This run uses the ASAP7 PDK with modified .lib files. The gates' delay, capacitance and power values were changed, so the results differ from those of the original ASAP7. The other PDK files (.lef, .gds, wire RC) are unchanged.

==> src/rtl/cpu_ctrl_pkg.sv <==
// rtl/cpu_ctrl_pkg.sv - shared encodings for the multi-cycle CPU control unit
package cpu_ctrl_pkg;

  typedef enum logic [2:0] {
    S_FETCH  = 3'd0,
    S_DECODE = 3'd1,
    S_EXEC   = 3'd2,
    S_MEM    = 3'd3,
    S_WB     = 3'd4,
    S_HALT   = 3'd5
  } state_e;

  typedef enum logic [3:0] {
    OP_ADD = 4'h0, OP_SUB, OP_XOR, OP_RED, OP_SLL, OP_SRA, OP_ROR, OP_PADDSB,
    OP_LW, OP_SW, OP_LLB, OP_LHB, OP_B, OP_BR, OP_PCS, OP_HLT
  } opcode_e;

  typedef enum logic [2:0] {
    ALU_ADD = 3'd0, ALU_SUB, ALU_XOR, ALU_RED, ALU_SLL, ALU_SRA, ALU_ROR, ALU_PADDSB
  } alu_op_e;

  typedef enum logic [1:0] {
    M2R_PC  = 2'b00,
    M2R_IMM = 2'b01,
    M2R_ALU = 2'b10,
    M2R_MEM = 2'b11
  } m2r_e;

  typedef enum logic [1:0] {
    PC_NEXT = 2'b00,
    PC_REG  = 2'b01,
    PC_REL  = 2'b11
  } pc_src_e;

  typedef enum logic [2:0] {
    CL_ALU, CL_LOAD, CL_STORE, CL_IMM, CL_BRANCH, CL_PCS, CL_HALT, CL_ILLEGAL
  } op_class_e;

  // Z,V,N write-enable masks
  localparam logic [2:0] FLAGS_ALL  = 3'b111;
  localparam logic [2:0] FLAGS_Z    = 3'b100;
  localparam logic [2:0] FLAGS_NONE = 3'b000;

endpackage

==> src/rtl/cpu_ctrl_decode.sv <==
// rtl/cpu_ctrl_decode.sv - maps the latched IR to an opcode class and static datapath fields
module cpu_ctrl_decode
  import cpu_ctrl_pkg::*;
#(
  parameter int OPW = 4
) (
  input  logic [OPW-1:0] ir,
  output logic [2:0]     op_class,
  output logic [2:0]     alu_op,
  output logic           alu_src,
  output logic [2:0]     flag_mask,
  output logic [1:0]     mem_to_reg,
  output logic [1:0]     pc_src,
  output logic           lh
);

  logic [3:0] op4;
  logic       illegal;

  assign op4     = ir[3:0];
  assign illegal = 32'(ir) > 32'd15;

  always_comb begin
    op_class   = CL_ILLEGAL;
    alu_op     = ALU_ADD;
    alu_src    = 1'b0;
    flag_mask  = FLAGS_NONE;
    mem_to_reg = M2R_PC;
    pc_src     = PC_NEXT;
    lh         = 1'b0;
    if (!illegal) begin
      case (op4)
        OP_ADD, OP_SUB: begin
          op_class = CL_ALU; alu_op = op4[2:0]; flag_mask = FLAGS_ALL; mem_to_reg = M2R_ALU;
        end
        OP_XOR, OP_RED, OP_PADDSB: begin
          op_class = CL_ALU; alu_op = op4[2:0]; flag_mask = FLAGS_Z; mem_to_reg = M2R_ALU;
        end
        OP_SLL, OP_SRA, OP_ROR: begin
          op_class = CL_ALU; alu_op = op4[2:0]; flag_mask = FLAGS_Z; mem_to_reg = M2R_ALU;
          alu_src = 1'b1;
        end
        OP_LW:  begin op_class = CL_LOAD;  alu_src = 1'b1; mem_to_reg = M2R_MEM; end
        OP_SW:  begin op_class = CL_STORE; alu_src = 1'b1; end
        OP_LLB: begin op_class = CL_IMM;   mem_to_reg = M2R_IMM; end
        OP_LHB: begin op_class = CL_IMM;   mem_to_reg = M2R_IMM; lh = 1'b1; end
        OP_B:   begin op_class = CL_BRANCH; pc_src = PC_REL; end
        OP_BR:  begin op_class = CL_BRANCH; pc_src = PC_REG; end
        OP_PCS: begin op_class = CL_PCS;   mem_to_reg = M2R_PC; end
        OP_HLT: op_class = CL_HALT;
        default: op_class = CL_ILLEGAL;
      endcase
    end
  end

endmodule

==> src/rtl/cpu_control_mc.sv <==
// rtl/cpu_control_mc.sv - multi-cycle Moore control FSM for the 16-bit CPU
// Optional memory-wait watchdog enabled by defining CTRL_TIMEOUT_EN.
module cpu_control_mc
  import cpu_ctrl_pkg::*;
#(
  parameter int OPW = 4
`ifdef CTRL_TIMEOUT_EN
  ,
  parameter int MEM_WAIT_MAX = 15
`endif
) (
  input  logic           clk,
  input  logic           rst,
  input  logic [OPW-1:0] opcode,
  input  logic           mem_ready,
  input  logic           cond_met,
  output logic           ir_load,
  output logic           pc_write,
  output logic           reg_read,
  output logic           mem_read,
  output logic           mem_write,
  output logic [1:0]     mem_to_reg,
  output logic [2:0]     alu_op,
  output logic           alu_src,
  output logic           reg_write,
  output logic           lh,
  output logic [1:0]     pc_source,
  output logic [2:0]     flag_wr,
  output logic           illegal_op,
  output logic           mem_timeout,
  output logic           halted,
  output logic [2:0]     state
);

  state_e         st;
  logic [OPW-1:0] ir;
  logic [2:0]     cls;
  logic [2:0]     d_alu_op;
  logic           d_alu_src;
  logic [2:0]     d_flags;
  logic [1:0]     d_m2r;
  logic [1:0]     d_pc_src;
  logic           d_lh;
  logic           wd_fire;

  cpu_ctrl_decode #(.OPW(OPW)) u_decode (
    .ir         (ir),
    .op_class   (cls),
    .alu_op     (d_alu_op),
    .alu_src    (d_alu_src),
    .flag_mask  (d_flags),
    .mem_to_reg (d_m2r),
    .pc_src     (d_pc_src),
    .lh         (d_lh)
  );

`ifdef CTRL_TIMEOUT_EN
  logic       waiting;
  logic [7:0] wdog;
  logic       timeout_q;

  // The counter only survives consecutive stalled cycles; any progress clears it.
  assign waiting = ((st == S_FETCH) || (st == S_MEM)) && !mem_ready;
  assign wd_fire = waiting && ((wdog + 8'd1) == 8'(MEM_WAIT_MAX));

  always_ff @(posedge clk) begin
    if (rst) begin
      wdog      <= 8'd0;
      timeout_q <= 1'b0;
    end else begin
      wdog <= (waiting && !wd_fire) ? wdog + 8'd1 : 8'd0;
      if (wd_fire) timeout_q <= 1'b1;
    end
  end

  assign mem_timeout = timeout_q;
`else
  assign wd_fire     = 1'b0;
  assign mem_timeout = 1'b0;
`endif

  always_ff @(posedge clk) begin
    if (rst) begin
      st <= S_FETCH;
      ir <= '0;
    end else if (wd_fire) begin
      st <= S_HALT;
    end else begin
      case (st)
        S_FETCH: if (mem_ready) begin
          ir <= opcode;
          st <= S_DECODE;
        end
        S_DECODE: case (cls)
          CL_ALU, CL_LOAD, CL_STORE, CL_BRANCH: st <= S_EXEC;
          CL_IMM, CL_PCS:                       st <= S_WB;
          CL_HALT:                              st <= S_HALT;
          default:                              st <= S_FETCH;
        endcase
        S_EXEC: begin
          if (cls == CL_BRANCH) st <= S_FETCH;
          else if ((cls == CL_LOAD) || (cls == CL_STORE)) st <= S_MEM;
          else st <= S_WB;
        end
        S_MEM:  if (mem_ready) st <= (cls == CL_LOAD) ? S_WB : S_FETCH;
        S_WB:   st <= S_FETCH;
        S_HALT: st <= S_HALT;
        default: st <= S_FETCH;
      endcase
    end
  end

  // Outputs are held at zero while rst is asserted so FETCH's read is not seen during reset.
  always_comb begin
    ir_load    = 1'b0;
    pc_write   = 1'b0;
    reg_read   = 1'b0;
    mem_read   = 1'b0;
    mem_write  = 1'b0;
    mem_to_reg = 2'b00;
    alu_op     = 3'b000;
    alu_src    = 1'b0;
    reg_write  = 1'b0;
    lh         = 1'b0;
    pc_source  = PC_NEXT;
    flag_wr    = FLAGS_NONE;
    illegal_op = 1'b0;
    halted     = 1'b0;
    state      = S_FETCH;
    if (!rst) begin
      state = st;
      case (st)
        S_FETCH: begin
          mem_read = 1'b1;
          ir_load  = mem_ready;
          pc_write = mem_ready;
        end
        S_DECODE: begin
          reg_read   = 1'b1;
          illegal_op = (cls == CL_ILLEGAL);
        end
        S_EXEC: begin
          alu_op  = d_alu_op;
          alu_src = d_alu_src;
          flag_wr = d_flags;
          if (cls == CL_BRANCH) begin
            pc_write  = cond_met;
            pc_source = d_pc_src;
          end
        end
        S_MEM: begin
          mem_read  = (cls == CL_LOAD);
          mem_write = (cls == CL_STORE);
          alu_src   = 1'b1;
        end
        S_WB: begin
          reg_write  = 1'b1;
          mem_to_reg = d_m2r;
          lh         = d_lh;
        end
        S_HALT:  halted = 1'b1;
        default: halted = 1'b0;
      endcase
    end
  end

endmodule

==> config.mk <==
export PLATFORM = asap7
export DESIGN_NAME = cpu_control_mc
export DESIGN_NICKNAME = d
export VERILOG_FILES = /design/src/rtl/cpu_ctrl_pkg.sv /design/src/rtl/cpu_ctrl_decode.sv /design/src/rtl/cpu_control_mc.sv
export SDC_FILE = /design/constraint.sdc
export NUM_CORES = 1
export LEC_CHECK = 0
export BUFFER_PORTS_ARGS = -buffer_cell BUFx2_ASAP7_75t_R
export CORE_MARGIN = 1.5
export CORE_UTILIZATION = 50
export CORNER = TC
export CTS_BUF_LIST = BUFx4_ASAP7_75t_R BUFx8_ASAP7_75t_R
export DETAILED_ROUTE_END_ITERATION = 10
export PLACE_DENSITY = 0.8
export SETUP_SLACK_MARGIN = 10.0
export SYNTH_ARGS = -nofsm -noshare
export SYNTH_HDL_FRONTEND = slang
export SYNTH_SLANG_ARGS = --single-unit
export TC_NLDM_LIB_FILES = /design/modified/asap7sc7p5t_AO_RVT_TT_nldm_211120.lib /design/modified/asap7sc7p5t_INVBUF_RVT_TT_nldm_220122.lib /design/modified/asap7sc7p5t_OA_RVT_TT_nldm_211120.lib /design/modified/asap7sc7p5t_SIMPLE_RVT_TT_nldm_211120.lib /design/modified/asap7sc7p5t_SEQ_RVT_TT_nldm_220123.lib
==> constraint.sdc <==
# times in ps, capacitances in fF
create_clock -name clk -period 490 [get_ports clk]
set_clock_uncertainty 20 [all_clocks]
set_input_delay 49 -clock clk [delete_from_list [all_inputs] [get_ports clk]]
set_output_delay 49 -clock clk [all_outputs]
set_load 2 [all_outputs]
==> asap7_excerpts/config.mk <==
# Some lines of asap7/config.mk
# The design's config.mk overrides what is set with ?=.
export DONT_USE_CELLS          = *x1p*_ASAP7* *xp*_ASAP7*
export DONT_USE_CELLS          += SDF* ICG*
export IO_PLACER_H             ?= M4
export IO_PLACER_V             ?= M5
export MIN_ROUTING_LAYER       ?= M2
export MIN_CLK_ROUTING_LAYER   ?= M4
export MAX_ROUTING_LAYER       ?= M7
==> asap7_excerpts/tech.lef <==
# Some lines of asap7/lef/asap7_tech_1x_201209.lef
LAYER M2
  TYPE ROUTING ;
  DIRECTION HORIZONTAL ;
  WIDTH 0.018 ;
  PITCH 0.045 0.036 ;
END M2
LAYER M3
  TYPE ROUTING ;
  DIRECTION VERTICAL ;
  PITCH 0.036 ;
  WIDTH 0.018 ;
END M3
LAYER M4
  TYPE ROUTING ;
  DIRECTION HORIZONTAL ;
  PITCH 0.048 ;
  WIDTH 0.024 ;
END M4
LAYER M5
  TYPE ROUTING ;
  DIRECTION VERTICAL ;
  PITCH 0.048 ;
  WIDTH 0.024 ;
END M5
LAYER M6
  TYPE ROUTING ;
  DIRECTION HORIZONTAL ;
  PITCH 0.064 ;
  WIDTH 0.032 ;
END M6
LAYER M7
  TYPE ROUTING ;
  DIRECTION VERTICAL ;
  PITCH 0.064 ;
  WIDTH 0.032 ;
  TYPE ROUTING ;
  DIRECTION VERTICAL ;
END M7
# Some lines of asap7/lef/asap7sc7p5t_28_R_1x_220121a.lef
SITE asap7sc7p5t
  CLASS CORE ;
  SIZE 0.054 BY 0.270 ;
END asap7sc7p5t
==> asap7_excerpts/setRC.tcl <==
# Some lines of asap7/setRC.tcl
# Resistance in kohm and capacitance in fF, per um of wire. Final timing uses extracted values instead.
set_layer_rc -layer M2 -resistance 4.62311E-02 -capacitance 1.84542E-01
set_layer_rc -layer M3 -resistance 3.63251E-02 -capacitance 1.53955E-01
set_layer_rc -layer M4 -resistance 2.03083E-02 -capacitance 1.89434E-01
set_layer_rc -layer M5 -resistance 1.93005E-02 -capacitance 1.71593E-01
set_layer_rc -layer M6 -resistance 1.18619E-02 -capacitance 1.76146E-01
set_layer_rc -layer M7 -resistance 1.25311E-02 -capacitance 1.47030E-01
set_wire_rc -signal -resistance 3.23151E-02 -capacitance 1.73323E-01
set_wire_rc -clock -resistance 5.13971E-02 -capacitance 1.44549E-01
==> asap7_excerpts/modified/cells.lib <==
/* modified .lib (not the original values) */
/* An excerpt, not the whole library; the values are the modified ones that the flow read. It holds,
   for a selection of cell families, the type with the most total area after synthesis of the first
   run. Some cells of the worst setup path after layout of the first run are included. Delay tables
   are given for some arcs of that path, cut to the rows and columns near its slews and loads. The
   other tables are samples, cut to their first index points. Units and nominal conditions, the same
   in each file, are given once. Other cells, attributes and tables are omitted. */
/* /design/modified/asap7sc7p5t_AO_RVT_TT_nldm_211120.lib (modified) */
library (asap7sc7p5t_AO_RVT_TT_nldm_211120) {
  delay_model : table_lookup;
  capacitive_load_unit (1,ff);
  leakage_power_unit : "1pW";
  time_unit : "1ps";
  voltage_unit : "1V";
  nom_voltage : 0.7;
  lu_table_template (delay_template_7x7_x1) {
    variable_1 : input_net_transition;
    variable_2 : total_output_net_capacitance;
  }
  cell (AO21x1_ASAP7_75t_R) {
    area : 0.08748;
    leakage_power () {
      value : 66.7332;
    }
    pin (Y) {
      direction : output;
      function : "(A1 * A2) + (B)";
      max_capacitance : 46.08;
      timing () {
        related_pin : "A1";
        timing_sense : positive_unate;
        timing_type : combinational;
        cell_rise (delay_template_7x7_x1) {
          index_1 ("5, 10, 20");
          index_2 ("0.72, 1.44");
          values ( \
            "18.1748, 21.742", \
            "19.3824, 22.9479", \
            "21.6008, 25.17" \
          );
        }
      }
    }
    pin (A1) {
      direction : input;
      capacitance : 0.472621;
    }
    pin (A2) {
      direction : input;
      capacitance : 0.484517;
    }
    pin (B) {
      direction : input;
      capacitance : 0.485126;
    }
  }
}
/* /design/modified/asap7sc7p5t_INVBUF_RVT_TT_nldm_220122.lib (modified) */
library (asap7sc7p5t_INVBUF_RVT_TT_nldm_211120) {
  lu_table_template (delay_template_7x7_x1) {
    variable_1 : input_net_transition;
    variable_2 : total_output_net_capacitance;
  }
  power_lut_template (power_template_7x7_x1) {
    variable_1 : input_transition_time;
    variable_2 : total_output_net_capacitance;
  }
  cell (BUFx2_ASAP7_75t_R) {
    area : 0.0729;
    leakage_power () {
      value : 60.0274;
    }
    pin (Y) {
      direction : output;
      function : "A";
      max_capacitance : 92.16;
      internal_power () {
        related_pin : "A";
        rise_power (power_template_7x7_x1) {
          index_1 ("5, 10");
          index_2 ("1.44, 2.88, 5.76");
          values ( \
            "0.168579, 0.176641, 0.183921", \
            "0.165044, 0.172436, 0.18068" \
          );
        }
      }
    }
    pin (A) {
      direction : input;
      capacitance : 0.464823;
    }
  }
  cell (BUFx6f_ASAP7_75t_R) {
    area : 0.1458;
    pin (Y) {
      direction : output;
      function : "A";
      max_capacitance : 184.32;
      timing () {
        related_pin : "A";
        timing_sense : positive_unate;
        timing_type : combinational;
        cell_rise (delay_template_7x7_x1) {
          index_1 ("10, 20, 40");
          index_2 ("2.88, 5.76, 11.52");
          values ( \
            "30.8694, 35.4124, 43.4186", \
            "37.0839, 41.6085, 49.5814", \
            "46.4554, 51.1185, 59.179" \
          );
        }
      }
    }
    pin (A) {
      direction : input;
      capacitance : 1.0465;
    }
  }
  cell (INVx1_ASAP7_75t_R) {
    area : 0.04374;
    leakage_power () {
      value : 20.4635;
    }
    pin (Y) {
      direction : output;
      function : "!A";
      max_capacitance : 46.08;
    }
    pin (A) {
      direction : input;
      capacitance : 0.458747;
    }
  }
  cell (INVx4_ASAP7_75t_R) {
    area : 0.08748;
    pin (Y) {
      direction : output;
      function : "!A";
      max_capacitance : 184.32;
      timing () {
        related_pin : "A";
        timing_sense : negative_unate;
        timing_type : combinational;
        cell_rise (delay_template_7x7_x1) {
          index_1 ("40, 80");
          index_2 ("2.88, 5.76");
          values ( \
            "27.085, 36.5738", \
            "36.4405, 49.4452" \
          );
        }
      }
    }
    pin (A) {
      direction : input;
      capacitance : 1.72897;
    }
  }
}
/* /design/modified/asap7sc7p5t_OA_RVT_TT_nldm_211120.lib (modified) */
library (asap7sc7p5t_OA_RVT_TT_nldm_211120) {
  lu_table_template (delay_template_7x7_x1) {
    variable_1 : input_net_transition;
    variable_2 : total_output_net_capacitance;
  }
  cell (OA21x2_ASAP7_75t_R) {
    area : 0.10206;
    leakage_power () {
      value : 129.81;
    }
    pin (Y) {
      direction : output;
      function : "(A1 * B) + (A2 * B)";
      max_capacitance : 92.16;
      timing () {
        related_pin : "A1";
        timing_sense : positive_unate;
        timing_type : combinational;
        cell_rise (delay_template_7x7_x1) {
          index_1 ("5, 10, 20");
          index_2 ("1.44, 2.88");
          values ( \
            "22.928, 26.9368", \
            "24.5812, 28.5873", \
            "28.1796, 32.1248" \
          );
        }
      }
    }
    pin (A1) {
      direction : input;
      capacitance : 0.454841;
    }
    pin (A2) {
      direction : input;
      capacitance : 0.479611;
    }
    pin (B) {
      direction : input;
      capacitance : 0.469576;
    }
  }
}
/* /design/modified/asap7sc7p5t_SIMPLE_RVT_TT_nldm_211120.lib (modified) */
library (asap7sc7p5t_SIMPLE_RVT_TT_nldm_211120) {
  lu_table_template (delay_template_7x7_x1) {
    variable_1 : input_net_transition;
    variable_2 : total_output_net_capacitance;
  }
  power_lut_template (power_template_7x7_x1) {
    variable_1 : input_transition_time;
    variable_2 : total_output_net_capacitance;
  }
  cell (AND2x2_ASAP7_75t_R) {
    area : 0.08748;
    pin (Y) {
      direction : output;
      function : "(A * B)";
      max_capacitance : 92.16;
      timing () {
        related_pin : "A";
        timing_sense : positive_unate;
        timing_type : combinational;
        cell_rise (delay_template_7x7_x1) {
          index_1 ("20, 40");
          index_2 ("1.44, 2.88, 5.76");
          values ( \
            "39.3989, 45.5207, 56.2212", \
            "45.9146, 52.1388, 63" \
          );
        }
      }
    }
    pin (A) {
      direction : input;
      capacitance : 0.43016;
    }
    pin (B) {
      direction : input;
      capacitance : 0.468427;
    }
  }
  cell (AND3x1_ASAP7_75t_R) {
    area : 0.08748;
    leakage_power () {
      value : 77.5852;
    }
    pin (Y) {
      direction : output;
      function : "(A * B * C)";
      max_capacitance : 46.08;
      timing () {
        related_pin : "C";
        timing_sense : positive_unate;
        timing_type : combinational;
        cell_rise (delay_template_7x7_x1) {
          index_1 ("40, 80");
          index_2 ("0.72, 1.44");
          values ( \
            "49.1941, 55.6951", \
            "56.7497, 63.387" \
          );
        }
      }
      internal_power () {
        related_pin : "C";
        rise_power (power_template_7x7_x1) {
          index_1 ("5, 10, 20");
          index_2 ("0.72, 1.44, 2.88");
          values ( \
            "0.0913423, 0.0953268, 0.0996094", \
            "0.0883386, 0.0921405, 0.0964487", \
            "0.0839104, 0.0873598, 0.0894999" \
          );
        }
      }
    }
    pin (A) {
      direction : input;
      capacitance : 0.524882;
    }
    pin (B) {
      direction : input;
      capacitance : 0.492183;
    }
    pin (C) {
      direction : input;
      capacitance : 0.491538;
    }
  }
  cell (AND4x1_ASAP7_75t_R) {
    area : 0.10206;
    pin (Y) {
      direction : output;
      function : "(A * B * C * D)";
      max_capacitance : 46.08;
      timing () {
        related_pin : "C";
        timing_sense : positive_unate;
        timing_type : combinational;
        cell_rise (delay_template_7x7_x1) {
          index_1 ("40, 80");
          index_2 ("1.44, 2.88");
          values ( \
            "67.1509, 79.068", \
            "76.0189, 88.2467" \
          );
        }
      }
    }
    pin (A) {
      direction : input;
      capacitance : 0.529212;
    }
    pin (B) {
      direction : input;
      capacitance : 0.491744;
    }
    pin (C) {
      direction : input;
      capacitance : 0.488881;
    }
    pin (D) {
      direction : input;
      capacitance : 0.505323;
    }
  }
  cell (NAND2x1_ASAP7_75t_R) {
    area : 0.08748;
    leakage_power () {
      value : 58.3907;
    }
    pin (Y) {
      direction : output;
      function : "(!A) + (!B)";
      max_capacitance : 46.08;
      timing () {
        related_pin : "A";
        timing_sense : negative_unate;
        timing_type : combinational;
        cell_rise (delay_template_7x7_x1) {
          index_1 ("5, 10");
          index_2 ("0.72, 1.44, 2.88");
          values ( \
            "16.6034, 21.3461, 30.5965", \
            "19.348, 24.2464, 33.4659" \
          );
        }
      }
    }
    pin (A) {
      direction : input;
      capacitance : 0.762441;
    }
    pin (B) {
      direction : input;
      capacitance : 0.762555;
    }
  }
  cell (NOR2x1_ASAP7_75t_R) {
    area : 0.08748;
    leakage_power () {
      value : 64.009;
    }
    pin (Y) {
      direction : output;
      function : "(!A * !B)";
      max_capacitance : 46.08;
      timing () {
        related_pin : "A";
        timing_sense : negative_unate;
        timing_type : combinational;
        cell_rise (delay_template_7x7_x1) {
          index_1 ("5, 10, 20");
          index_2 ("0.72, 1.44, 2.88");
          values ( \
            "14.8139, 19.2921, 28.1142", \
            "17.2138, 21.7274, 30.5953", \
            "21.0243, 26.0467, 34.9623" \
          );
        }
      }
    }
    pin (A) {
      direction : input;
      capacitance : 0.961306;
    }
    pin (B) {
      direction : input;
      capacitance : 0.976493;
    }
  }
  cell (OR4x1_ASAP7_75t_R) {
    area : 0.10206;
    leakage_power () {
      value : 69.285;
    }
    pin (Y) {
      direction : output;
      function : "(A) + (B) + (C) + (D)";
      max_capacitance : 46.08;
      timing () {
        related_pin : "A";
        timing_sense : positive_unate;
        timing_type : combinational;
        cell_rise (delay_template_7x7_x1) {
          index_1 ("5, 10, 20");
          index_2 ("0.72, 1.44");
          values ( \
            "18.8951, 23.1871", \
            "21.268, 25.5396", \
            "25.3488, 29.623" \
          );
        }
      }
    }
    pin (A) {
      direction : input;
      capacitance : 0.482902;
    }
    pin (B) {
      direction : input;
      capacitance : 0.447003;
    }
    pin (C) {
      direction : input;
      capacitance : 0.443699;
    }
    pin (D) {
      direction : input;
      capacitance : 0.459458;
    }
  }
  cell (TIELOx1_ASAP7_75t_R) {
    area : 0.04374;
    leakage_power () {
      value : 1.35758;
    }
    pin (L) {
      direction : output;
      function : "0";
    }
  }
}
/* /design/modified/asap7sc7p5t_SEQ_RVT_TT_nldm_220123.lib (modified) */
library (asap7sc7p5t_SEQ_RVT_TT_nldm_220123) {
  lu_table_template (delay_template_7x7) {
    variable_1 : input_net_transition;
    variable_2 : total_output_net_capacitance;
  }
  power_lut_template (passive_power_template_7x1) {
    variable_1 : input_transition_time;
  }
  cell (DFFHQNx1_ASAP7_75t_R) {
    area : 0.2916;
    leakage_power () {
      value : 119.463;
    }
    pin (QN) {
      direction : output;
      function : "IQN";
      max_capacitance : 46.08;
    }
    pin (CLK) {
      direction : input;
      capacitance : 0.408273;
      internal_power () {
        when : "(!D * !QN)";
        fall_power (passive_power_template_7x1) {
          index_1 ("5, 10");
          values ( \
            "0.832064, 0.827087" \
          );
        }
      }
    }
    pin (D) {
      direction : input;
      capacitance : 0.480587;
    }
    ff (IQN,IQNN) {
      clocked_on : "CLK";
      next_state : "!D";
    }
  }
  cell (DFFHQNx2_ASAP7_75t_R) {
    area : 0.30618;
    pin (QN) {
      direction : output;
      function : "IQN";
      max_capacitance : 92.16;
      timing () {
        related_pin : "CLK";
        timing_sense : non_unate;
        timing_type : rising_edge;
        cell_fall (delay_template_7x7) {
          index_1 ("10, 20, 40");
          index_2 ("2.88, 5.76");
          values ( \
            "101.643, 116.397", \
            "106.841, 121.589", \
            "115.726, 130.479" \
          );
        }
      }
    }
    pin (CLK) {
      direction : input;
      capacitance : 0.408379;
    }
    pin (D) {
      direction : input;
      capacitance : 0.480765;
    }
    ff (IQN,IQNN) {
      clocked_on : "CLK";
      next_state : "!D";
    }
  }
}
# results with the modified .lib
# Word-level counts from Yosys, hierarchy flattened
# Index checks and enable logic that the tools add are counted.
[word_totals]
elab_cells = 90
input_bits = 8
reg_bits = 7
out_inout_bits = 24
[classes]
n_eq_ne = 29
mux = 45
n_reduce_logical = 14
[op_table]
columns = ["op", "n"]
rows = [
  ["two-way mux 3 bit", 11],
  ["== test 4 bit, second input constant", 8],
  ["case mux 3 bit (7 select lines)", 1],
  ["two-way mux 1 bit", 20],
  ["== test 3 bit, second input constant", 6],
  ["== test 4 x 3 -> 1 bit, second input constant", 4],
  ["case mux 3 bit (5 select lines)", 1],
  ["== test 3 x 2 -> 1 bit, second input constant", 4],
  ["two-way mux 2 bit", 5],
  ["case mux 3 bit (3 select lines)", 1],
  ["== test 4 x 2 -> 1 bit, second input constant", 2],
  ["OR reduction 2 bit", 4],
  ["OR reduction 8 bit", 1],
  ["== test 3 x 1 -> 1 bit, second input constant", 2],
  ["logical NOT 3 bit", 2],
  ["case mux 1 bit (2 select lines)", 3],
  ["case mux 2 bit (3 select lines)", 1],
  ["case mux 3 bit (2 select lines)", 1],
  ["OR reduction 6 bit", 1],
  ["OR reduction 5 bit", 1],
  ["== test 4 x 1 -> 1 bit, second input constant", 1],
  ["logical NOT 4 bit", 1],
  ["!= test 2 bit, second input constant", 2],
  ["case mux 2 bit (2 select lines)", 1],
  ["other kinds (3)", 4],
]

# Longest topological paths before layout
# Gate-level depths: netlist of the first run.
[logic_depth]
depth_word = 8
ltp_mapped = 6
ltp_nobuf = 4

# By module
# From an unflattened synthesis of the first run, not the netlist that was laid out.
[hier_totals]
hier_cells = 137
hier_area_um2 = 14.361
[by_module_without_submodules]
columns = ["module", "cells_per_inst", "n_inst", "area_per_inst_um2"]
rows = [
  ["cpu_control_mc", 111, 1, 11.606],
  ["cpu_ctrl_decode", 26, 1, 2.756],
]

# Worst setup path after synthesis of the first run
# No wires, ideal clock.
[synth_timing]
path_type = "register to output"
start = "register st[2]"
end = "output flag_wr[1]"
path_slack_ps = 66.9
required_time_ps = 421.0
t_arrival_ps = 354.1
stages_incl_launch_ff = 6
cell_sequence = "DFFHQNx1 -> BUFx3 -> AND3x2 -> AND2x2 -> AND3x1 -> BUFx2"
[synth_via]
elab_chain_cells = 3
[synth_rtl]
columns = ["item", "line", "source"]
rows = [
  ["start: declaration", "cpu_control_mc.sv:35", "state_e st;"],
  ["start signal: assignment", "cpu_control_mc.sv:105", "S_MEM: if (mem_ready) st <= (cls == CL_LOAD) ? S_WB : S_FETCH;"],
  ["== test 3 x 2 -> 1 bit", "cpu_control_mc.sv:132", "case (st)"],
  ["two-way mux 3 bit", "cpu_control_mc.sv:132", ""],
  ["two-way mux 3 bit", "cpu_control_mc.sv:130", "if (!rst) begin"],
  ["end: declaration", "cpu_control_mc.sv:28", "output logic [2:0] flag_wr,"],
]
# Every way passes these cells.

# Worst setup path after layout of the first run
[layout_timing]
start = "register st[2]"
end = "output lh"
[layout_via]
elab_chain_cells = 3
[layout_rtl]
columns = ["item", "line", "source"]
rows = [
  ["== test 3 bit", "cpu_control_mc.sv:132", ""],
  ["two-way mux 1 bit", "cpu_control_mc.sv:132", ""],
  ["two-way mux 1 bit", "cpu_control_mc.sv:130", ""],
  ["end: declaration", "cpu_control_mc.sv:26", "output logic lh,"],
]
# Every way passes these cells.

# The excerpt's cells in the synthesized netlist of the first run
[synth_cell_usage]
columns = ["lib_cell", "n", "total_area_um2"]
rows = [
  ["DFFHQNx1", 7, 2.041],
  ["AND3x1", 11, 0.962],
  ["BUFx2", 11, 0.802],
  ["AO21x1", 7, 0.612],
  ["OA21x2", 6, 0.612],
  ["NOR2x1", 6, 0.525],
  ["OR4x1", 5, 0.510],
  ["INVx1", 9, 0.394],
  ["BUFx6f", 2, 0.292],
  ["NAND2x1", 3, 0.262],
  ["AND4x1", 2, 0.204],
  ["AND2x2", 2, 0.175],
  ["TIELOx1", 1, 0.044],
  ["other types (11)", 20, 2.143],
  ["total", 92, 9.579],
]

# Worst setup path after layout of the first run, arc by arc
# Extracted parasitics: loads include the wires, and delays are computed at the effective capacitance, not at the whole load.
[layout_launch]
path_type = "register to output"
launch_clk_at_ps = 89.8
[layout_arcs]
columns = ["lib_cell", "pins", "edges", "wire_delay_in_ps", "input_transition_ps", "load_fF", "cell_delay_ps"]
rows = [
  ["DFFHQNx2", "CLK -> QN", "rise -> fall", 0.0, 21.2, 4.74, 116.8],
  ["INVx4", "A -> Y", "fall -> rise", 0.2, 60.7, 3.88, 35.6],
  ["AND4x1", "C -> Y", "rise -> rise", 0.3, 42.3, 2.06, 72.6],
  ["AND3x1", "C -> Y", "rise -> rise", 0.3, 47.1, 1.00, 53.0],
  ["AND2x2", "A -> Y", "rise -> rise", 0.1, 27.7, 1.13, 40.6],
  ["BUFx6f", "A -> Y", "rise -> rise", 0.1, 18.9, 2.24, 35.3],
]
[layout_path_end]
t_arrival_ps = 445.0
required_time_ps = 421.0
path_slack_ps = -24.0

# results with the modified .lib
==> flow_metrics.py, run 1 <==
metrics = {
    "sta": {
        "setup_slack_ps": -24.0,
        "finalCritPeriodShare_pct": 105,
        "period_needed_ps": 514,
        "hold_violations": 0,
        "setup_tns_ps": -77.8,
        "fin_hold_ws_ps": 6.97,
        "setup_viol": 9,
        "clock.fmax_ghz": 1.95,
        "finalMaxSlewViolations": 0,
        "max_slew_margin_pct": 74.9,
        "rsz0062_at_grt": "true",
        "max_slew.worst_pin.slew_ps": 80.3,
    },
    "status": {
        "run_status": "finished, violations left",
        "failed_checks": "negative setup slack",
    },
    "power_and_ir_drop": {
        "p_sw_share_pct": 31.0,
        "p_int_w": 0.0000712,
        "clockPowerShare_pct": 15.5,
        "p_per_area_nw_per_um2": 7140,
        "comb_power_share_pct": 48.1,
        "seqPwrFrac_pct": 36.3,
        "p_switching_w": 0.0000320,
        "leakage_nw": 9.16,
        "ir_drop_uv": 1920,
    },
    "yosys": {
        "synth_top_area_share_pct": 21.3,
        "synth.area.top_cells": "DFFHQNx1, AND3x1, BUFx2, AO21x1, OA21x2",
        "synth_xor_xnor_area_share_pct": 0,
        "syn_inst": 92,
        "synth_seq_cells": 7,
        "avgSynthCellArea_um2": 0.104,
        "synth_comb_area_leader": "simple AND/OR/NAND/NOR gates",
        "synth_area_um2": 9.58,
        "synth_fa_ha_area_share_pct": 0,
        "ys_warn_count": 1,
        "ys_types": 24,
        "ys_seq_area_share_pct": 21.3,
        "synth_compound_area_share_pct": 22.2,
        "yosysTopAreaCell": "DFFHQNx1",
        "synth-simple-area-share_pct": 37.4,
    },
    "worst_setup_path": {
        "reg2reg_from": "st[0]",
        "cp-end-kind": "primary output",
        "cp.required_ps": 421,
        "crit_start": "st[2]",
        "cp.arrival_ps": 445,
        "worstSetupPathType": "flip-flop to primary output",
        "cp-start-kind": "flip-flop",
        "worstPathMaxFanout": 6,
        "r2r_cells": 6,
    },
    "place": {
        "gp_congestion": 0.483,
        "io_buffers": 29,
        "dp_hpwl_um": 175,
        "numPlacedInstances": 138,
    },
    "routing": {
        "wl_um": 265,
        "drt_iter0_drc": 20,
        "m3WireLength_um": 125,
        "routedWlPerCell_um": 1.63,
        "dr.pass1.iters": 2,
        "drc": 0,
        "vias": 970,
        "via_per_inst": 5.95,
        "wl_m2_um": 92,
        "m4_length_um": 35,
        "ant_nets": 0,
    },
    "die": {
        "dieArea_um2": 54.4,
        "dieWidth_um": 7.38,
        "io_pins": 32,
        "rows": 15,
        "fp.dieH_um": 7.38,
        "coreArea_um2": 17.5,
        "initial_utilization_pct": 54.7,
    },
    "final_layout": {
        "drive_above_1_share_pct": 58.6,
        "final_util_pct": 82.6,
        "layout_common_cells": "BUFx2, BUFx3, AND3x1, INVx1, BUFx6f",
        "layout.cells.non_filler": 163,
        "antenna_cells": 0,
        "synthToLayoutAreaGrowth_pct": 50.8,
        "nFillCells": 77,
        "layout_commonest_cell": "BUFx2",
        "final_nets": 142,
    },
    "grt": {
        "grt_overflow": 0,
        "grt_usage_pct": 5.71,
        "grt_max_degree": 9,
        "grt_pass1_wl_um": 390,
        "grt_pass1_vias": 897,
    },
    "min_path": {
        "hold_depth": 3,
        "hp-class": "input port to flip-flop",
        "hold_start": "mem_ready",
    },
    "clock_network": {
        "cts_inserted_buffers": 3,
        "clock_path_buffers": 2,
        "cts-root-buf": "BUFx4",
        "cts_tree": "done",
        "cts.clk_slew.worst_paths_ps": 21,
        "cts_htree_levels": 1,
        "clock_latency_ps": 90,
        "clock-sinks": 7,
    },
    "flow_run": {
        "max_cap_violations": 0,
    },
}
==> timing repair <==
item,4_1_cts,5_1_grt
pin swaps,4,4
resized for setup,29,5
endpoints found under the setup margin,16,15
endpoints found under the hold margin,7,0
hold buffers,6,0
setup buffers,11,4
==> power groups by stage <==
stage	Combinational (W)	Clock, W	Sequential [W]
3_5_place_dp	0.0000335	0	0.0000397
3_3_place_gp	0.0000335	0	0.0000397
2_1_floorplan	0.0000336	0	0.0000354
4_1_cts	0.0000451	0.0000161	0.0000376
6_report	0.0000497	0.0000160	0.0000375
5_1_grt	0.0000518	0.0000168	0.0000378
==> stage by stage <==
step / setup slack, ps / cell area, um2 / total power (W)
after CTS: -20.4 / 14.0 / 0.0000988
after global routing: -36.1 / 14.4 / 0.000106
after floorplan: 66.9 / 9.62 / 0.0000689
final: -24.0 / 14.4 / 0.000103
after global placement: 40.5 / 11.4 / 0.0000731
after detailed placement: 42.1 / 11.4 / 0.0000731
==> final timing paths <==
path           end  slack [ps]
min reg2reg  st[2]         134
min          st[0]           7
max reg2reg  st[1]          87
max             lh         -24
==> worst max-delay path, stage by stage (launching register included) <==
cell,delay (ps)
DFFHQNx2,117
INVx4,36
AND4x1,73
AND3x1,53
AND2x2,41
BUFx6f,35
==> logic make-up after synthesis <==
logic type | after synthesis
buf+inv | 26
flops | 7
simple gates | 38
other cells | 1
compound gates | 20
==> layout make-up <==
type / count / area (um2) / share of cell area, %
inverter: 11 / 0.554 / 3.83
multi-input combinational: 58 / 5.89 / 40.8
sequential: 7 / 2.10 / 14.5
clock buffer: 3 / 0.306 / 2.12
clock inverter: 1 / 0.0437 / 0.303
tie: 2 / 0.0875 / 0.605
timing repair buffer: 51 / 4.59 / 31.8
tap: 30 / 0.875 / 6.05
==> registers in the layout, indices dropped and copies added, names as in the netlist <==
signal	count
st	3
ir	4
==> per-layer routing <==
layer	vias to the layer above	track usage, %	part of all wire (%)
M1	387	-	-
M2	476	11.5	35
M3	86	11.1	47
M4	21	2.87	13
M5	0	2.35	4.5
M6	0	0	0
M7	-	0	0
==> Yosys cell counts <==
| master | count |
|---|---|
| BUFx2 | 11 |
| NOR2x2 | 1 |
| AOI21x1 | 2 |
| OA211x2 | 4 |
| AND4x1 | 2 |
| INVx2 | 2 |
| DFFHQNx1 | 7 |
| NAND2x1 | 3 |
| AO21x1 | 7 |
| AND2x4 | 1 |
| AND2x2 | 2 |
| BUFx3 | 2 |
| INVx1 | 9 |
| AOI221x1 | 1 |
| OR3x1 | 4 |
| AND3x2 | 1 |
| OR5x1 | 1 |
| TIELOx1 | 1 |
| BUFx6f | 2 |
| OR2x2 | 1 |
| NOR2x1 | 6 |
| OR4x1 | 5 |
| OA21x2 | 6 |
| AND3x1 | 11 |
Power figures use the tool's default switching activity.
==> run 2, diff against run 1 <==
--- a/config.mk
+++ b/config.mk
@@ -7,11 +7,12 @@
 export LEC_CHECK = 0
 export BUFFER_PORTS_ARGS = -buffer_cell BUFx2_ASAP7_75t_R
 export CORE_MARGIN = 1.5
-export CORE_UTILIZATION = 50
+export CORE_UTILIZATION = 45
 export CORNER = TC
 export CTS_BUF_LIST = BUFx4_ASAP7_75t_R BUFx8_ASAP7_75t_R
+export CTS_CLUSTER_SIZE = 25
 export DETAILED_ROUTE_END_ITERATION = 10
-export PLACE_DENSITY = 0.8
+export PLACE_DENSITY = 0.76
 export SETUP_SLACK_MARGIN = 10.0
 export SYNTH_ARGS = -nofsm -noshare
 export SYNTH_HDL_FRONTEND = slang
==> constraint.sdc (replaced) <==
# times in ps, capacitances in fF
create_clock -name clk -period 463 [get_ports clk]
set_clock_uncertainty 20 [all_clocks]
set_input_delay 46.3 -clock clk [delete_from_list [all_inputs] [get_ports clk]]
set_output_delay 46.3 -clock clk [all_outputs]
set_load 2 [all_outputs]
# results with the modified .lib
==> flow_metrics.py, run 2 (synthesis gave the netlist of run 1 again) <==
metrics = {
    "worst_setup_path": {
        "worstSetupPathType": "flip-flop to primary output",
        "worstPathMaxFanout": 4,
        "cp-start-kind": "flip-flop",
        "cp-end-kind": "primary output",
        "cp.required_ps": 397,
        "cp_cell_sequence": "NOR2x2 > AND3x4 > AND4x1 > AND2x4 > BUFx6f",
        "slowest_delay_ps": 116,
        "critPathSlowestCell": "DFFHQNx2",
        "cp.arrival_ps": 444,
    },
    "die": {
        "io_pins": 32,
        "coreArea_um2": 19.8,
        "rows": 16,
        "dieWidth_um": 7.61,
        "dieArea_um2": 58.0,
        "fp.dieH_um": 7.61,
        "initial_utilization_pct": 48.3,
    },
    "sta": {
        "hold_violations": 0,
        "period_needed_ps": 510,
        "clock.fmax_ghz": 1.96,
        "setup_slack_ps": -47.0,
        "fin_hold_ws_ps": 4.41,
        "finalCritPeriodShare_pct": 110,
        "finalMaxSlewViolations": 0,
        "setup_viol": 15,
        "max_slew_margin_pct": 72.1,
        "max_slew.worst_pin.slew_ps": 89.2,
        "rsz0062_at_grt": "true",
    },
    "routing": {
        "dr.pass1.iters": 3,
        "drc": 0,
        "via_per_inst": 5.67,
        "m4_length_um": 29,
        "m3WireLength_um": 118,
        "drt_iter0_drc": 33,
        "wl_um": 239,
        "ant_nets": 0,
        "routedWlPerCell_um": 1.44,
        "top_layer": "M5",
        "wl_m2_um": 81,
        "vias": 942,
    },
    "place": {
        "io_buffers": 29,
        "place_area_um2": 11.9,
        "gp_congestion": 0.476,
        "dp_slack_ps": 21.1,
        "dp_hpwl_um": 183,
    },
    "grt": {
        "grt_pass1_vias": 881,
        "grt_max_degree": 9,
        "grt_pass1_wl_um": 391,
        "grt_usage_pct": 5.18,
        "grt_overflow": 0,
    },
    "status": {
        "failed_checks": "negative setup slack",
        "run_status": "finished, violations left",
    },
    "final_layout": {
        "largest_reg_flops": 4,
        "layout_commonest_cell": "BUFx3",
        "layout_top_registers": "ir x4, st x3",
        "fin_area_um2": 14.7,
        "antenna_cells": 0,
        "drive_above_1_share_pct": 57.5,
        "synthToLayoutAreaGrowth_pct": 53.4,
        "layout_common_cells": "BUFx3, BUFx2, AND3x1, BUFx6f, INVx1",
        "final_util_pct": 74.1,
        "nFillCells": 110,
        "regMostFlops": "ir",
        "final_nets": 143,
    },
    "clock_network": {
        "clock-sinks": 7,
        "cts_htree_levels": 1,
        "cts.clk_slew.worst_paths_ps": 22,
        "cts_inserted_buffers": 3,
        "clock_latency_ps": 90,
        "cts-root-buf": "BUFx4",
        "cts_tree": "done",
        "clock_path_buffers": 2,
    },
    "power_and_ir_drop": {
        "ir_drop_uv": 2060,
        "leakage_nw": 9.33,
        "p_per_area_nw_per_um2": 7360,
    },
    "flow_run": {
        "max_cap_violations": 0,
    },
    "min_path": {
        "hp-class": "input port to flip-flop",
    },
}
run 2: path summary, 6_finish.rpt:
| check | start | end | slack [ps] | cells after the start |
|---|---|---|---|---|
| setup / recovery | st[1] | pc_source[1] | -47 | 5 |
| hold / removal | mem_ready | st[0] | 4 | 3 |
| hold reg to reg | st[1] | st[2] | 140 | 3 |
| setup reg to reg | st[0] | st[1] | 60 | 6 |
run 2: report_power, final:
group	internal, W	switching, W
registers	0.0000343	0.00000552
logic	0.0000292	0.0000222
clock network	0.0000114	0.00000550
total	0.0000749	0.0000332
run 2: per-stage QoR:
step | instances | setup TNS [ps] | total power, W
after global routing | 166 | -637 | 0.000112
after global placement | 145 | 0 | 0.0000808
after CTS | 164 | -405 | 0.000106
after floorplan | 93 | 0 | 0.0000730
final | 166 | -436 | 0.000108
after detailed placement | 145 | 0 | 0.0000809
run 2: cell type report:
cell class	count	area, um2	area share (%)
tap	32	0.933	6.35
timing repair buffer	52	4.84	32.9
inverter	11	0.539	3.67
tie	2	0.0875	0.595
clock buffer	3	0.306	2.08
sequential	7	2.07	14.1
clock inverter	1	0.0437	0.298
multi-input combinational	58	5.88	40.0
run 2: what timing repair did:
action                                 in CTS  in global routing
resized for setup                          29                  7
setup endpoints to repair                  19                 19
setup buffers                               8                  2
endpoints found under the hold margin       7                  0
hold buffers                                7                  0
cloned                                      0                  0
pin swaps                                   7                  4
run 2: critical path, delay by kind of cell, from the launching register on:
family	cells	cell delay, ps
DFF	1	116
buffers and inverters	1	34
and+or+nand+nor	4	202
run 2: metal layers:
metal / GRT usage, % / vias to the layer above
M3: 10.4 / 71
M7: 0 / -
M5: 2.51 / 0
M6: 0 / 0
M4: 2.40 / 21
M1: - / 389
M2: 9.96 / 461
==> run 3, diff against run 2 <==
--- a/config.mk
+++ b/config.mk
@@ -12,7 +12,7 @@
 export CTS_BUF_LIST = BUFx4_ASAP7_75t_R BUFx8_ASAP7_75t_R
 export CTS_CLUSTER_SIZE = 25
 export DETAILED_ROUTE_END_ITERATION = 10
-export PLACE_DENSITY = 0.76
+export PLACE_DENSITY = 0.78
 export SETUP_SLACK_MARGIN = 10.0
 export SYNTH_ARGS = -nofsm -noshare
 export SYNTH_HDL_FRONTEND = slang
# results with the modified .lib
==> flow_metrics.py, run 3 (synthesis gave the netlist of run 1 again) <==
metrics = {
    "clock_network": {
        "cts-root-buf": "BUFx4",
        "clock_latency_ps": 91,
        "clock-sinks": 7,
        "cts_tree": "done",
        "cts_htree_levels": 1,
        "clock_path_buffers": 2,
        "cts_inserted_buffers": 3,
        "cts.clk_slew.worst_paths_ps": 23,
    },
    "worst_setup_path": {
        "worstPathMaxFanout": 7,
        "cp_cell_sequence": "NOR2x2 > AND3x4 > AND4x1 > AND2x4 > BUFx6f",
        "cp-start-kind": "flip-flop",
        "worstSetupPathType": "flip-flop to primary output",
        "cp.arrival_ps": 451,
        "cp-end-kind": "primary output",
        "critPathSlowestCell": "DFFHQNx2",
        "slowest_delay_ps": 122,
        "cp.required_ps": 397,
    },
    "die": {
        "dieWidth_um": 7.61,
        "io_pins": 32,
        "initial_utilization_pct": 48.3,
        "dieArea_um2": 58.0,
        "fp.dieH_um": 7.61,
        "coreArea_um2": 19.8,
        "rows": 16,
    },
    "final_layout": {
        "synthToLayoutAreaGrowth_pct": 51.8,
        "nFillCells": 116,
        "largest_reg_flops": 4,
        "layout_common_cells": "BUFx3, BUFx2, AND3x1, INVx1, BUFx6f",
        "antenna_cells": 0,
        "layout_top_registers": "ir x4, st x3",
        "final_nets": 143,
        "multi_input_area_um2": 5.82,
        "fin_area_um2": 14.5,
        "regArea_um2": 2.08,
        "drive_above_1_share_pct": 57.5,
        "regMostFlops": "ir",
        "layout_commonest_cell": "BUFx3",
        "final_util_pct": 73.3,
    },
    "power_and_ir_drop": {
        "totalPowerFinal_w": 0.000109,
        "p_per_area_nw_per_um2": 7530,
        "ir_drop_uv": 2240,
        "leakage_nw": 9.10,
    },
    "place": {
        "dp_hpwl_um": 191,
        "gp_congestion": 0.495,
        "place_area_um2": 11.9,
        "io_buffers": 29,
    },
    "sta": {
        "max_slew.worst_pin.slew_ps": 76.4,
        "setup_tns_ps": -438,
        "finalMaxSlewViolations": 0,
        "clock.fmax_ghz": 1.93,
        "max_slew_margin_pct": 76.1,
        "hold_violations": 0,
        "finalCritPeriodShare_pct": 112,
        "rsz0062_at_grt": "true",
        "period_needed_ps": 517,
        "setup_viol": 12,
        "setup_slack_ps": -54.0,
    },
    "status": {
        "failed_checks": "negative setup slack",
        "run_status": "finished, violations left",
    },
    "routing": {
        "m4_length_um": 19,
        "wl_m2_um": 87,
        "ant_nets": 0,
        "routedWlPerCell_um": 1.58,
        "drc": 0,
        "m3WireLength_um": 142,
        "wl_um": 263,
        "via_per_inst": 5.86,
        "drt_iter0_drc": 29,
        "vias": 973,
        "dr.pass1.iters": 2,
    },
    "grt": {
        "grt_pass1_wl_um": 439,
        "grt_usage_pct": 5.82,
        "grt_overflow": 0,
        "grt_max_degree": 9,
        "grt_pass1_vias": 983,
    },
    "min_path": {
        "hp-class": "input port to flip-flop",
    },
    "flow_run": {
        "max_cap_violations": 0,
    },
}
==> run 3: cell count changes in the layout (fill, tap and decap cells not counted) <==
cell,change
NOR2x2,-1
DFFHQNx1,-1
DFFHQNx2,+1
BUFx6f,-2
BUFx3,+2
NOR2x1,+1
==> run 3: metal layers <==
| metal | vias up | track usage, % | part of all wire [%] |
|---|---|---|---|
| M1 | 389 | - | - |
| M2 | 495 | 10.3 | 33 |
| M3 | 67 | 13.5 | 54 |
| M4 | 22 | 2.12 | 7.2 |
| M5 | 0 | 2.22 | 4.9 |
| M6 | 0 | 0 | 0 |
| M7 | - | 0 | 0 |
==> run 3: path summary, 6_finish.rpt <==
path / from / to / slack (ps) / cells after the start
setup / recovery: st[1] / pc_source[1] / -54 / 5
hold / removal: opcode[1] / ir[1] / 5 / 3
setup reg to reg: st[1] / ir[1] / 76 / 5
hold reg to reg: st[2] / st[1] / 122 / 3
==> run 3: per-stage QoR <==
step / setup WS, ps / hold WS [ps] / std cells
6_report: -54.0 / 4.88 / 166
2_1_floorplan: 42.6 / 42.1 / 93
5_1_grt: -66.0 / 4.17 / 166
3_3_place_gp: 39.8 / 74.3 / 145
3_5_place_dp: 34.6 / 74.4 / 145
4_1_cts: -53.3 / 4.53 / 163
==> run 3: critical path: cells and delay by family (launching register included) <==
| kind | cells | cell delay (ps) |
|---|---|---|
| simple gates | 4 | 203 |
| buf+inv | 1 | 33 |
| flops | 1 | 122 |
==> run 3: area by class of cell <==
| class | instances | area share (%) |
|---|---|---|
| inverters | 11 | 3.71 |
| multi-input cells | 58 | 40.0 |
| clock buffers | 3 | 2.11 |
| tie cells | 2 | 0.602 |
| clock inverters | 1 | 0.301 |
| flip-flops and latches | 7 | 14.3 |
| well taps | 32 | 6.42 |
| repair buffers | 52 | 32.5 |
==> run 3: what timing repair did <==
item,in CTS,in global routing
gates resized for setup,29,4
pin swaps,5,3
endpoints found under the setup margin,16,17
hold buffers,5,0
hold endpoints to repair,6,0
gates cloned,0,0
setup buffers,9,3
==> run 3: report_power, final <==
| group | internal (W) | total, W | switching, W |
|---|---|---|---|
| Sequential | 0.0000347 | 0.0000397 | 0.00000498 |
| Clock | 0.0000114 | 0.0000173 | 0.00000591 |
| Combinational | 0.0000293 | 0.0000525 | 0.0000231 |
